$ cat src/rtl/router_sync_n.sv
// Router synchroniser: address latch/decode, addressed-full mux, per-channel valid and idle-timeout soft reset.
// Comb write_enb/fifo_full/vld_out; 1-cycle registered pulses; no backpressure. Option: SYNC_TIMEOUT_STATUS_EN.
module router_sync_n #(
    parameter int NUM_CH  = 3,
    parameter int TIMEOUT = 30,
    localparam int ADDR_W = (NUM_CH > 2) ? $clog2(NUM_CH) : 1,
    localparam int CNT_W  = $clog2(TIMEOUT + 1)
) (
    input  logic              clock,
    input  logic              reset,
    input  logic              detect_add,
    input  logic [ADDR_W-1:0] data_in,
    input  logic              write_enb_reg,
    input  logic [NUM_CH-1:0] read_enb,
    input  logic [NUM_CH-1:0] empty,
    input  logic [NUM_CH-1:0] full,
    output logic [NUM_CH-1:0] write_enb,
    output logic              fifo_full,
    output logic [NUM_CH-1:0] vld_out,
    output logic [NUM_CH-1:0] soft_reset,
    output logic              addr_err
`ifdef SYNC_TIMEOUT_STATUS_EN
    ,
    input  logic              clear_status,
    output logic [NUM_CH-1:0] timeout_flag
`endif
);

    logic [ADDR_W-1:0] addr_reg;
    logic              addr_valid;
    logic [CNT_W-1:0]  cnt [NUM_CH];
    logic [NUM_CH-1:0] idle;
    logic [NUM_CH-1:0] terminal;

    always_ff @(posedge clock or posedge reset) begin
        if (reset) begin
            addr_reg   <= '0;
            addr_valid <= 1'b0;
            addr_err   <= 1'b0;
        end else if (detect_add) begin
            addr_reg   <= data_in;
            addr_valid <= (32'(data_in) < NUM_CH);
            addr_err   <= (32'(data_in) >= NUM_CH);
        end else begin
            addr_err   <= 1'b0;
        end
    end

    // Compare-based decode keeps out-of-range addresses from indexing past the vectors.
    always_comb begin
        write_enb = '0;
        fifo_full = 1'b0;
        for (int i = 0; i < NUM_CH; i++) begin
            if (addr_valid && (32'(addr_reg) == i)) begin
                write_enb[i] = write_enb_reg;
                fifo_full    = full[i];
            end
        end
    end

    assign vld_out = ~empty;
    assign idle    = vld_out & ~read_enb;

    always_comb begin
        terminal = '0;
        for (int i = 0; i < NUM_CH; i++)
            terminal[i] = idle[i] && (cnt[i] == CNT_W'(TIMEOUT - 1));
    end

    always_ff @(posedge clock or posedge reset) begin
        if (reset) begin
            soft_reset <= '0;
            for (int i = 0; i < NUM_CH; i++)
                cnt[i] <= '0;
        end else begin
            soft_reset <= terminal;
            for (int i = 0; i < NUM_CH; i++) begin
                if (!idle[i] || terminal[i])
                    cnt[i] <= '0;
                else
                    cnt[i] <= cnt[i] + CNT_W'(1);
            end
        end
    end

`ifdef SYNC_TIMEOUT_STATUS_EN
    // Set beats clear when both land on the same edge.
    always_ff @(posedge clock or posedge reset) begin
        if (reset)
            timeout_flag <= '0;
        else
            timeout_flag <= terminal | (timeout_flag & ~{NUM_CH{clear_status}});
    end
`endif

endmodule
$ cat config.mk
export PLATFORM = ihp-sg13g2
export DESIGN_NAME = router_sync_n
export DESIGN_NICKNAME = d
export VERILOG_FILES = /design/src/rtl/router_sync_n.sv
export SDC_FILE = /design/constraint.sdc
export NUM_CORES = 1
export LEC_CHECK = 0
export BUFFER_PORTS_ARGS = -buffer_cell sg13g2_buf_2
export CAP_MARGIN = 20
export CORE_AREA = 18 18 81 84
export DETAILED_ROUTE_END_ITERATION = 16
export DIE_AREA = 0 0 99 102
export HOLD_SLACK_MARGIN = 0.1
export PLACE_DENSITY = 0.75
export SLEW_MARGIN = 25
export SYNTH_ARGS = -nofsm -noshare
export SYNTH_HDL_FRONTEND = slang
export SYNTH_SLANG_ARGS = --single-unit
$ cat constraint.sdc
create_clock -name clock -period 0.8 [get_ports clock]
set_input_delay 0.12 -clock clock [delete_from_list [all_inputs] [get_ports clock]]
set_output_delay 0.12 -clock clock [all_outputs]
set_load 0.02 [all_outputs]
$ cat ihp-sg13g2_excerpts/config.mk
# Some lines of ihp-sg13g2/config.mk
# The design's config.mk overrides what is set with ?=.
export DONT_USE_CELLS += \
sg13g2_lgcp_1 \
sg13g2_sighold \
sg13g2_slgcp_1 \
sg13g2_dfrbp_2
export CORE_MARGIN ?= 17.5
export PLACE_DENSITY ?= 0.65
export MIN_ROUTING_LAYER    ?= Metal2
export MAX_ROUTING_LAYER    ?= Metal5
$ cat ihp-sg13g2_excerpts/tech.lef
# Some lines of ihp-sg13g2/lef/sg13g2_tech.lef
LAYER Metal1
  TYPE ROUTING ;
  DIRECTION HORIZONTAL ;
  PITCH 0.42 ;
  WIDTH 0.16 ;
END Metal1
LAYER Metal2
  TYPE ROUTING ;
  DIRECTION VERTICAL ;
  PITCH 0.48 ;
  WIDTH 0.20 ;
END Metal2
LAYER Metal3
  TYPE ROUTING ;
  DIRECTION HORIZONTAL ;
  PITCH 0.42 ;
  WIDTH 0.20 ;
END Metal3
LAYER Metal4
  TYPE ROUTING ;
  DIRECTION VERTICAL ;
  PITCH 0.48 ;
  WIDTH 0.20 ;
END Metal4
LAYER Metal5
  TYPE ROUTING ;
  DIRECTION HORIZONTAL ;
  PITCH 0.42 ;
  WIDTH 0.20 ;
END Metal5
# Some lines of ihp-sg13g2/lef/sg13g2_stdcell.lef
SITE CoreSite
  CLASS CORE ;
  SIZE 0.48 BY 3.78 ;
END CoreSite
$ cat ihp-sg13g2_excerpts/setRC.tcl
# Some lines of ihp-sg13g2/setRC.tcl
# kohm/um and pF/um, for estimates until the routed wires are extracted.
set_layer_rc -layer Metal2 -resistance 2.53519E-03 -capacitance 1.69121E-04
set_layer_rc -layer Metal3 -resistance 1.54329E-03 -capacitance 1.82832E-04
set_layer_rc -layer Metal4 -resistance 6.31424E-04 -capacitance 1.66454E-04
set_layer_rc -layer Metal5 -resistance 6.84051E-04 -capacitance 8.57431E-05
set_wire_rc -signal -resistance 2.07259E-03 -capacitance 1.73072E-04
set_wire_rc -clock -resistance 2.48603E-03 -capacitance 1.44812E-04
$ cat ihp-sg13g2_excerpts/cells.lib
/* Parts of the Liberty data used for synthesis and timing (excerpt, values as in the source).
   Cells: for some kinds of gate, the type with the most instances after synthesis of the first run.
   Some cells of the worst setup path after synthesis of the first run are included. Delay tables
   are given for some arcs of that path, cut to the rows and columns near its slews and loads. Of an
   arc's conditions, only those that set its delay on the path are kept. Everything else is left
   out. */
/* ihp-sg13g2/lib/sg13g2_stdcell_typ_1p20V_25C.lib */
library (sg13g2_stdcell_typ_1p20V_25C) {
  delay_model : table_lookup;
  capacitive_load_unit (1,pf);
  leakage_power_unit : "1pW";
  time_unit : "1ns";
  voltage_unit : "1V";
  nom_temperature : 25;
  nom_voltage : 1.2;
  operating_conditions (sg13g2_stdcell_typ_1p20V_25C) {
    process : 1;
    temperature : 25;
    voltage : 1.2;
  }
  lu_table_template (TIMING_DELAY_7x7ds1) {
    variable_1 : input_net_transition;
    variable_2 : total_output_net_capacitance;
  }
  cell (sg13g2_a21oi_1) {
    area : 9.072;
    cell_leakage_power : 114.477;
    pin (Y) {
      direction : "output";
      function : "!((A1*A2)+B1)";
    }
    pin (A1) {
      direction : "input";
      capacitance : 0.00301392;
    }
    pin (A2) {
      direction : "input";
      capacitance : 0.00304949;
    }
    pin (B1) {
      direction : "input";
      capacitance : 0.00287829;
    }
  }
  cell (sg13g2_a22oi_1) {
    area : 10.8486;
    pin (Y) {
      direction : "output";
      function : "!((A1*A2)+(B1*B2))";
      timing () {
        related_pin : "B1";
        timing_sense : negative_unate;
        timing_type : combinational;
        when : "(A1 * !A2)";
        cell_fall (TIMING_DELAY_7x7ds1) {
          index_1 ("0.0186, 0.0966, 0.174");
          index_2 ("0.001, 0.0234");
          values ( \
            "0.0392895, 0.132523", \
            "0.0650739, 0.169775", \
            "0.0807496, 0.201356" \
          );
        }
      }
    }
    pin (A1) {
      direction : "input";
      capacitance : 0.00310361;
    }
    pin (A2) {
      direction : "input";
      capacitance : 0.00309569;
    }
    pin (B1) {
      direction : "input";
      capacitance : 0.00303787;
    }
    pin (B2) {
      direction : "input";
      capacitance : 0.00301539;
    }
  }
  cell (sg13g2_dfrbpq_1) {
    area : 48.9888;
    cell_leakage_power : 510.516;
    pin (Q) {
      direction : "output";
      function : "IQ";
      timing () {
        related_pin : "CLK";
        timing_sense : non_unate;
        timing_type : rising_edge;
        cell_fall (TIMING_DELAY_7x7ds1) {
          index_1 ("0.0186, 0.0966");
          index_2 ("0.001, 0.0234");
          values ( \
            "0.154285, 0.209118", \
            "0.191894, 0.246853" \
          );
        }
      }
    }
    pin (CLK) {
      direction : "input";
      capacitance : 0.00276968;
    }
    pin (D) {
      direction : "input";
      capacitance : 0.00141962;
    }
    pin (RESET_B) {
      direction : "input";
      capacitance : 0.00508666;
    }
    ff (IQ,IQN) {
      clear : "RESET_B'";
      clocked_on : "CLK";
      next_state : "D";
    }
  }
  cell (sg13g2_inv_1) {
    area : 5.4432;
    cell_leakage_power : 63.0032;
    pin (Y) {
      direction : "output";
      function : "!(A)";
    }
    pin (A) {
      direction : "input";
      capacitance : 0.00286745;
    }
  }
  cell (sg13g2_mux2_1) {
    area : 18.144;
    pin (X) {
      direction : "output";
      function : "(!S*A0)+(S*A1)";
      timing () {
        related_pin : "S";
        timing_sense : negative_unate;
        timing_type : combinational;
        when : "(A0 * !A1)";
        cell_rise (TIMING_DELAY_7x7ds1) {
          index_1 ("0.0186, 0.0966, 0.174");
          index_2 ("0.001, 0.0234");
          values ( \
            "0.115562, 0.184804", \
            "0.148863, 0.218209", \
            "0.169573, 0.238893" \
          );
        }
      }
    }
    pin (A0) {
      direction : "input";
      capacitance : 0.00278055;
    }
    pin (A1) {
      direction : "input";
      capacitance : 0.00288461;
    }
    pin (S) {
      direction : "input";
      capacitance : 0.00505031;
    }
  }
  cell (sg13g2_nand2_1) {
    area : 7.2576;
    cell_leakage_power : 81.2456;
    pin (Y) {
      direction : "output";
      function : "!(A*B)";
    }
    pin (A) {
      direction : "input";
      capacitance : 0.00288593;
    }
    pin (B) {
      direction : "input";
      capacitance : 0.00297812;
    }
  }
  cell (sg13g2_nor2b_1) {
    area : 9.072;
    pin (Y) {
      direction : "output";
      function : "!(A+!B_N)";
      timing () {
        related_pin : "A";
        timing_sense : negative_unate;
        timing_type : combinational;
        cell_rise (TIMING_DELAY_7x7ds1) {
          index_1 ("0.0186, 0.0966");
          index_2 ("0.001, 0.0234");
          values ( \
            "0.035322, 0.168088", \
            "0.0582541, 0.20336" \
          );
        }
      }
    }
    pin (A) {
      direction : "input";
      capacitance : 0.00292348;
    }
    pin (B_N) {
      direction : "input";
      capacitance : 0.00226593;
    }
  }
}
* The excerpt's cells in the synthesized netlist of the first run
** Cells by type
- dfrbpq_1 :: count 22, area of all instances 1077.8 um^2
- inv_1 :: count 13, area of all instances 70.8 um^2
- a21oi_1 :: count 12, area of all instances 108.9 um^2
- nand2_1 :: count 12, area of all instances 87.1 um^2
- nor2b_1 :: count 6, area of all instances 54.4 um^2
- mux2_1 :: count 2, area of all instances 36.3 um^2
- a22oi_1 :: count 1, area of all instances 10.8 um^2
- other types (11) :: count 48, area of all instances 489.9 um^2
- all cells :: count 116, area of all instances 1935.9 um^2

* Cell delays on the worst setup path before layout of the first run
OpenSTA, ideal clock, no wires.
** Launch
- Path kind :: flip-flop to output port
- Clock arrival at the launching flip-flop :: 0.0000 ns
** Arcs
- dfrbpq_1 :: timing arc CLK -> Q, transitions rise -> fall, slew at the input 0.0000 ns, fanout 5, output load 0.0167 pF, arc delay 0.1838 ns
- mux2_1 :: timing arc S -> X, transitions fall -> rise, slew at the input 0.0596 ns, fanout 1, output load 0.0032 pF, arc delay 0.1398 ns
- a22oi_1 :: timing arc B1 -> Y, transitions rise -> fall, slew at the input 0.0317 ns, fanout 1, output load 0.0028 pF, arc delay 0.0515 ns
- nor2b_1 :: timing arc A -> Y, transitions fall -> rise, slew at the input 0.0481 ns, fanout 1, output load 0.0200 pF, arc delay 0.1606 ns
** At the end point
- Arrival time :: 0.5357 ns
- Required time :: 0.6800 ns
- Path slack :: 0.1443 ns

==> impl_metrics.csv, run 1 <==
group,metric,value,unit
route,routedWlPerCell,20.8,µm
timing,fin_ws,-0.113,ns
die,tap-cell-count,0,
power,power,2.05,mW
global_route,overflow,0,
timing,timing.hold.ws,0.182,ns
min_path,hold_path_class,"input port to flop",
clocking,cts_made_buffers,5,
clocking,cts-htree-levels,2,
global_route,grt_pass1_wl,5130,µm
logic_synthesis,syn_avg_cell_area,16.7,µm²
logic_synthesis,postSynthCellCount,116,
layout,area_growth,20.9,%
worst_setup_path,path_max_fanout,3,
die,io_pins,26,
worst_setup_path,crit_family,"flip-flops",
logic_synthesis,synth_fp_nets,131,
clocking,clockBufferDepth,2,
logic_synthesis,yosysSeqAreaShare,0.557,
die,num_rows,17,
placed_design,pre_cts_ws,0.0587,ns
die,start_util,0.483,
worst_setup_path,crit_chain,"mux2_1 > a22oi_1 > nor2b_1 > buf_2",
power,cellPowerDensity,875,nW/µm²
outcome,violations,"setup timing",
worst_setup_path,required,0.68,ns
layout,n_antenna_cell,0,
layout,largest_reg_flops,15,
logic_synthesis,ys_types,18,
worst_setup_path,r2r_cells,3,
logic_synthesis,ys_seq_elements,22,
timing,setup_viol,4,
logic_synthesis,synth_warnings,1,
die,coreArea,4010,µm²
global_route,groute.usage.overall,0.0474,
worst_setup_path,critical_path_buf_inv_count,1,
layout,final_common_cell,"buf_2",
logic_synthesis,syn_area,1940,µm²
die,dieArea,10100,µm²
worst_setup_path,worstSetupEndpointType,"output pin",
route,vias_per_cell,5.58,
timing,skew,0.00299,ns
die,die_w,99,µm
worst_setup_path,cp_slowest_cell,"dfrbpq_2",
route,metal4_length,18,µm
route,vias,870,
worst_setup_path,worstPathArrival,0.79,ns
job,max_cap_viol_count,0,
clocking,cts_root_buffer,"buf_2",
clocking,clk_latency,0.20,ns
power,ir_drop,0.00332,V
placed_design,hpwl,2380,µm
timing,rsz0062_at_grt,"yes",
worst_setup_path,timing.rr.start,"cnt[10]$_DFF_PP0_",
layout,mostFrequentLayoutCells,"buf_2 (34), dfrbpq_1 (19), inv_1 (14)",
worst_setup_path,regToRegEndpoint,"cnt[14]$_DFF_PP0_",
layout,layout-drive-gt1-share,0.288,
min_path,min_from,"read_enb[2]",
global_route,grt_max_degree,9,
min_path,hold_depth,3,
global_route,grt_pass1_vias,864,
route,wl_metal3,1380,µm
worst_setup_path,startpoint_type,"flop",
timing,slew_violations,0,
route,ant_nets,0,
outcome,status,"finished, violations left",
timing,fin_crit,0.913,ns
route,drc,0,
worst_setup_path,worstSetupPathType,"flop to output pin",
timing,drv_fanout,0,
layout,nets,171,
worst_setup_path,slowest_delay,0.21,ns
placed_design,finalWeightedCongestion,0.489,
placed_design,port_buffers,25,
clocking,clkTransAtPathRegs,0.06,ns
timing,max_slew_margin,0.938,
route,drt-initial-drc-count,102,
route,drt_wl_total,3240,µm
timing,finalCritPeriodShare,1.14,
clocking,cts_sinks,22,
timing,tightest_slew,0.156,ns
power,power_leakage,113,nW
timing,hold_viol_final,0,
die,die_h,102,µm
min_path,hold-path-endpoint,"cnt[1]$_DFF_PP0_",
route,firstDrtPassIters,4,
timing,fmax,1100,MHz
layout,fill_cells,224,
route,wl_metal2,1840,µm
global_route,antenna_found_initial,0,
clocking,cts_tree,"done",
worst_setup_path,reg2reg_slack,0.08,ns
how the worst max path moves through the flow:
stage	from	end	slack, ns	cells after the start
after floorplan	reset	addr_err$_DFF_PP0_	0.10	1
after global placement	addr_reg[0]$_DFFE_PP0P_	fifo_full	0.1	4
after detailed placement	addr_reg[0]$_DFFE_PP0P_	fifo_full	0.06	4
after CTS	addr_reg[0]$_DFFE_PP0P_	fifo_full	-0.11	4
after global routing	addr_reg[0]$_DFFE_PP0P_	fifo_full	-0.16	5
final	addr_reg[0]$_DFFE_PP0P_	fifo_full	-0.11	4
what timing repair did:
item | 4_1_cts | 5_1_grt
resized for setup | 8 | 2
setup endpoints to repair | 4 | 4
pin swaps | 2 | 0
endpoints found under the hold margin | 3 | 0
hold buffers | 3 | 0
setup buffers | 4 | 1
per-stage QoR:
step	cells	area (µm²)	TNS (ns)	utilization
floorplan	116	1940	0	-
global placement	141	2160	0	0.539
detailed placement	141	2160	0	0.539
CTS	155	2320	-0.284	0.578
global route	156	2340	-0.526	0.584
finish	156	2340	-0.291	0.584
per-layer routing:
metal | global-route usage | share of wire | vias to the layer above
Metal5 | 0 | 0 | -
Metal4 | 0 | 0.0056 | 0
Metal3 | 0.0713 | 0.43 | 10
Metal2 | 0.123 | 0.57 | 370
Metal1 | - | - | 490
synth_stat cells (all sizes together):
| cell | instances | area (µm²) |
|---|---|---|
| or2 | 4 | 36.3 |
| and3 | 1 | 12.7 |
| a22oi | 1 | 10.8 |
| nand3b | 6 | 76.2 |
| a21oi | 12 | 109 |
| nand2 | 12 | 87.1 |
| dfrbpq | 22 | 1080 |
| nor2b | 6 | 54.4 |
| mux2 | 2 | 36.3 |
| nor2 | 9 | 65.3 |
| buf | 3 | 25.4 |
| nand3 | 4 | 36.3 |
| nor3 | 5 | 45.4 |
| o21ai | 8 | 72.6 |
| inv | 13 | 70.8 |
| nand4 | 5 | 54.4 |
| nor4 | 3 | 65.3 |
report_power, final:
group          switching [mW]  internal (mW)  total, mW
logic                  0.0846         0.0773      0.162
registers              0.0223           1.51       1.53
clock network           0.226          0.132      0.358
worst register-to-register path, stage delays in order (launching register included):
cell and delay (ns):
dfrbpq_1 0.26, nand3_1 0.11, mux2_1 0.15, nor2b_1 0.08
cell type report:
type	instances	area, µm²	share of cell area
Clock buffer	5	45.4	0.0194
Clock inverter	2	10.9	0.00465
Inverter	13	72.6	0.0310
Multi-Input combinational cell	78	787	0.336
Sequential cell	22	1080	0.463
Timing Repair Buffer	36	341	0.146
logic make-up (layout without fill, tap and decap cells):
kind of cell | count (synthesis) | after routing | synth area share
buf+inv | 16 | 56 | 0.0497
mux | 2 | 2 | 0.0187
flops | 22 | 22 | 0.557
compound gates | 21 | 21 | 0.0993
simple gates | 55 | 55 | 0.276
Power figures use the tool's default switching activity.
==> run 2: changes to the inputs <==
--- a/config.mk
+++ b/config.mk
@@ -16,3 +16,4 @@
 export SYNTH_ARGS = -nofsm -noshare
 export SYNTH_HDL_FRONTEND = slang
 export SYNTH_SLANG_ARGS = --single-unit
+export TNS_END_PERCENT = 30
==> constraint.sdc (replaced) <==
create_clock -name clock -period 0.8 [get_ports clock]
set_input_delay 0.08 -clock clock [delete_from_list [all_inputs] [get_ports clock]]
set_output_delay 0.08 -clock clock [all_outputs]
set_load 0.02 [all_outputs]
==> impl_metrics.csv, run 2 (synthesis results as in run 1) <==
group,metric,value,unit
outcome,status,"finished, violations left",
outcome,violations,"setup timing",
timing,fin_ws,-0.0756,ns
route,drt-initial-drc-count,50,
worst_setup_path,startpoint_type,"flop",
clocking,cts-htree-levels,2,
route,routedWlPerCell,22.3,µm
layout,stdcell_count,153,
clocking,cts_made_buffers,5,
job,max_cap_viol_count,0,
power,ir_drop,0.00284,V
global_route,antenna_found_initial,0,
timing,drv_fanout,0,
timing,hold_viol_final,0,
worst_setup_path,startpoint,"addr_reg[0]$_DFFE_PP0P_",
layout,layout-drive-gt1-share,0.301,
worst_setup_path,path_max_fanout,3,
timing,setup_viol,2,
timing,slew_violations,0,
die,coreArea,4010,µm²
power,cellPowerDensity,880,nW/µm²
die,die_h,102,µm
route,drt_wl_total,3420,µm
timing,finalCritPeriodShare,1.09,
power,power_leakage,112,nW
clocking,clockBufferDepth,2,
clocking,cts_root_buffer,"buf_2",
die,num_rows,17,
timing,tightest_slew,0.146,ns
global_route,grt_pass1_wl,5520,µm
route,firstDrtPassIters,4,
global_route,grt_pass1_vias,889,
worst_setup_path,worstSetupPathType,"flop to output pin",
timing,skew,0.00809,ns
route,wl_metal2,1990,µm
layout,final_common_cell,"buf_2",
min_path,hold_path_class,"input port to asynchronous set/reset pin",
power,power,2.04,mW
worst_setup_path,worstSetupEndpointType,"output pin",
timing,max_slew_margin,0.942,
worst_setup_path,endpoint,"fifo_full",
layout,n_antenna_cell,0,
die,die_w,99,µm
timing,rsz0062_at_grt,"yes",
placed_design,hpwl,2550,µm
placed_design,port_buffers,25,
clocking,clk_latency,0.20,ns
worst_setup_path,reg2reg_slack,0.07,ns
layout,nets,168,
worst_setup_path,regToRegEndpoint,"cnt[14]$_DFF_PP0_",
route,vias,890,
route,drc,0,
worst_setup_path,timing.rr.start,"cnt[10]$_DFF_PP0_",
clocking,cts_sinks,22,
global_route,grt_max_degree,9,
worst_setup_path,r2r_cells,3,
die,dieArea,10100,µm²
timing,fin_crit,0.876,ns
placed_design,dp_cells,141,
placed_design,finalWeightedCongestion,0.489,
die,io_pins,26,
worst_setup_path,worstPathArrival,0.80,ns
clocking,clkTransAtPathRegs,0.06,ns
route,wl_metal3,1380,µm
route,vias_per_cell,5.82,
die,start_util,0.483,
global_route,groute.usage.overall,0.0502,
global_route,overflow,0,
placed_design,pre_cts_ws,0.0544,ns
die,tap-cell-count,0,
layout,largest_reg_flops,15,
clocking,cts_tree,"done",
route,ant_nets,0,
timing,fmax,1140,MHz
layout,mostFrequentLayoutCells,"buf_2 (33), dfrbpq_1 (17), inv_1 (15)",
layout,area_growth,19.8,%
route,metal4_length,43,µm
worst_setup_path,required,0.72,ns
==> run 2: cell count changes in the layout (fill, tap and decap cells not counted) <==
| cell | previous run | this run |
|---|---|---|
| nor2b_2 | 0 | 2 |
| dfrbpq_1 | 19 | 17 |
| inv_2 | 1 | 0 |
| dfrbpq_2 | 3 | 5 |
| nor3_1 | 2 | 3 |
| nor2b_1 | 6 | 4 |
| inv_1 | 14 | 15 |
| buf_1 | 4 | 2 |
| buf_2 | 34 | 33 |
| nor3_2 | 3 | 2 |
==> run 2: critical path: stages, from the launching register on <==
cell      delay [ns]
dfrbpq_2        0.21
mux2_1          0.17
a22oi_1         0.08
nor2b_1         0.05
buf_2           0.10
==> run 2: metal layers <==
metal | share of wire | vias up | global-route usage
Metal1 | - | 485 | -
Metal2 | 0.58 | 395 | 0.132
Metal3 | 0.41 | 10 | 0.0747
Metal4 | 0.013 | 0 | 0
Metal5 | 0 | - | 0
==> run 2: worst min path at each step <==
stage                         endpoint  slack (ns)  cells after the start
6_report              cnt[7]$_DFF_PP0_        0.14                      2
5_1_grt               cnt[7]$_DFF_PP0_        0.12                      2
4_1_cts               cnt[7]$_DFF_PP0_        0.14                      2
3_5_place_dp   addr_reg[0]$_DFFE_PP0P_        0.27                      3
3_3_place_gp        addr_err$_DFF_PP0_        0.26                      2
2_1_floorplan  addr_reg[0]$_DFFE_PP0P_        0.15                      1
==> run 2: cell type report <==
class	instances	area, µm²
clock buffers	5	45.4
clock inverters	2	10.9
fillers	234	1690
inverters	13	70.8
multi-input cells	78	787
flip-flops and latches	22	1090
repair buffers	33	318
==> run 2: where the power goes <==
group / internal [mW] / switching (mW)
Combinational: 0.0730 / 0.0798
Sequential: 1.51 / 0.0228
Clock: 0.132 / 0.227
Total: 1.71 / 0.329
==> run 2: through the flow <==
step	cell area, µm²	hold WS (ns)	TNS, ns	util
after global routing	2320	0.123	-0.374	0.578
after floorplan	1940	0.154	0	-
after global placement	2160	0.255	0	0.539
after detailed placement	2160	0.266	0	0.539
final	2320	0.135	-0.113	0.578
after CTS	2280	0.136	-0.117	0.570
==> run 2: what timing repair did <==
| action | 4_1_cts | 5_1_grt |
|---|---|---|
| resized for setup | 1 | 10 |
| setup buffers | 2 | 0 |
| endpoints found under the setup margin | 2 | 5 |
| hold buffers | 3 | 0 |
| hold endpoints to repair | 3 | 0 |
| pin swaps | 1 | 2 |
==> run 3: changes to the inputs <==
--- a/config.mk
+++ b/config.mk
@@ -12,6 +12,7 @@
 export DIE_AREA = 0 0 99 102
 export HOLD_SLACK_MARGIN = 0.1
 export PLACE_DENSITY = 0.75
+export SKIP_LAST_GASP = 1
 export SLEW_MARGIN = 25
 export SYNTH_ARGS = -nofsm -noshare
 export SYNTH_HDL_FRONTEND = slang
==> impl_metrics.csv, run 3 (synthesis results as in run 1) <==
group,metric,value,unit
outcome,status,"finished, violations left",
outcome,violations,"setup timing",
worst_setup_path,slowest_delay,0.21,ns
global_route,grt_max_degree,9,
route,drt-initial-drc-count,39,
power,cellPowerDensity,886,nW/µm²
timing,fin_crit,0.875,ns
timing,setup_viol,4,
global_route,antenna_found_initial,0,
die,tap-cell-count,0,
worst_setup_path,cp_slowest_cell,"dfrbpq_2",
timing,slew_violations,0,
die,coreArea,4010,µm²
worst_setup_path,reg2reg_slack,0.04,ns
timing,max_slew_margin,0.942,
layout,fin_area,2300,µm²
layout,fill_cells,240,
route,vias_per_cell,5.82,
clocking,cts_root_buffer,"buf_2",
worst_setup_path,regToRegEndpoint,"cnt[4]$_DFF_PP0_",
clocking,cts_sinks,22,
timing,fin_ws,-0.0750,ns
job,max_cap_viol_count,0,
layout,layout-drive-gt1-share,0.261,
worst_setup_path,path_max_fanout,3,
layout,final_common_cell,"buf_2",
die,start_util,0.483,
clocking,cts_made_buffers,5,
die,die_w,99,µm
timing,rsz0062_at_grt,"yes",
die,num_rows,17,
timing,drv_fanout,0,
worst_setup_path,crit_chain,"mux2_1 > a22oi_1 > nor2b_1 > buf_2",
layout,largest_reg_flops,15,
worst_setup_path,worstSetupEndpointType,"output pin",
timing,tightest_slew,0.146,ns
worst_setup_path,worstPathArrival,0.79,ns
die,io_pins,26,
die,die_h,102,µm
worst_setup_path,worstSetupPathType,"flop to output pin",
layout,mostFrequentLayoutCells,"buf_2 (33), dfrbpq_1 (20), inv_1 (15)",
timing,finalCritPeriodShare,1.09,
layout,area_growth,18.7,%
layout,n_antenna_cell,0,
route,vias,890,
route,ant_nets,0,
layout,final_core_util,0.573,
power,power,2.04,mW
worst_setup_path,startpoint_type,"flop",
timing,fmax,1140,MHz
min_path,hold_path_class,"input port to asynchronous set/reset pin",
placed_design,pre_cts_ws,0.0544,ns
clocking,clkTransAtPathRegs,0.06,ns
global_route,grt_pass1_wl,5520,µm
clocking,cts-htree-levels,2,
placed_design,placed_cell_area,2160,µm²
global_route,overflow,0,
route,drt_wl_total,3370,µm
worst_setup_path,timing.rr.start,"cnt[1]$_DFF_PP0_",
placed_design,port_buffers,25,
layout,nets,168,
route,firstDrtPassIters,4,
placed_design,hpwl,2550,µm
global_route,groute.usage.overall,0.0502,
worst_setup_path,r2r_cells,3,
route,drc,0,
power,power_leakage,112,nW
route,routedWlPerCell,22.0,µm
clocking,cts_tree,"done",
clocking,clk_latency,0.20,ns
timing,skew,0.00691,ns
global_route,grt_pass1_vias,889,
die,dieArea,10100,µm²
placed_design,finalWeightedCongestion,0.489,
clocking,clockBufferDepth,2,
worst_setup_path,required,0.72,ns
timing,hold_viol_final,0,
power,ir_drop,0.00296,V
[run 3: routing by layer]
metal / vias up / wire length [µm] / global-route usage
Metal5: - / 0 / 0
Metal3: 12 / 1380 / 0.0747
Metal2: 392 / 1930 / 0.132
Metal1: 486 / - / -
Metal4: 0 / 61 / 0
[run 3: cell type report]
class | instances | area [µm²] | share of cell area
Timing Repair Buffer | 33 | 318 | 0.138
Sequential cell | 22 | 1080 | 0.470
Clock buffer | 5 | 45.4 | 0.0197
Multi-Input combinational cell | 78 | 773 | 0.336
Inverter | 13 | 70.8 | 0.0308
Clock inverter | 2 | 10.9 | 0.00474
[run 3: stage by stage]
stage          std cells  setup TNS (ns)  hold slack, ns
2_1_floorplan        116               0           0.154
3_3_place_gp         141               0           0.255
3_5_place_dp         141               0           0.266
4_1_cts              153          -0.117           0.136
5_1_grt              153          -0.516           0.123
6_report             153          -0.171           0.135
[run 3: worst max path at each step]
stage | startpoint | slack, ns | depth (start not counted) | endpoint
6_report | addr_reg[0]$_DFFE_PP0P_ | -0.07 | 4 | fifo_full
5_1_grt | addr_reg[0]$_DFFE_PP0P_ | -0.16 | 5 | fifo_full
4_1_cts | addr_reg[0]$_DFFE_PP0P_ | -0.07 | 4 | fifo_full
3_5_place_dp | cnt[1]$_DFF_PP0_ | 0.05 | 3 | cnt[4]$_DFF_PP0_
3_3_place_gp | cnt[13]$_DFF_PP0_ | 0.13 | 3 | cnt[14]$_DFF_PP0_
2_1_floorplan | reset | 0.14 | 1 | addr_err$_DFF_PP0_
[run 3: timing repair]
action	CTS	global route
hold buffers	3	0
endpoints found under the hold margin	3	0
resized for setup	1	4
setup buffers	2	0
cloned	0	0
setup endpoints to repair	2	5
pin swaps	1	1
[run 3: worst max-delay path: cells and delay by family (launching register included)]
kind	cells	cell delay [ns]
compound gates	1	0.08
mux	1	0.16
buf+inv	1	0.10
simple gates	1	0.05
flops	1	0.21
[run 3: power by group]
part	internal [mW]	switching (mW)
sequential	1.50	0.0223
clock	0.132	0.226
combinational	0.0725	0.0792
total	1.71	0.328
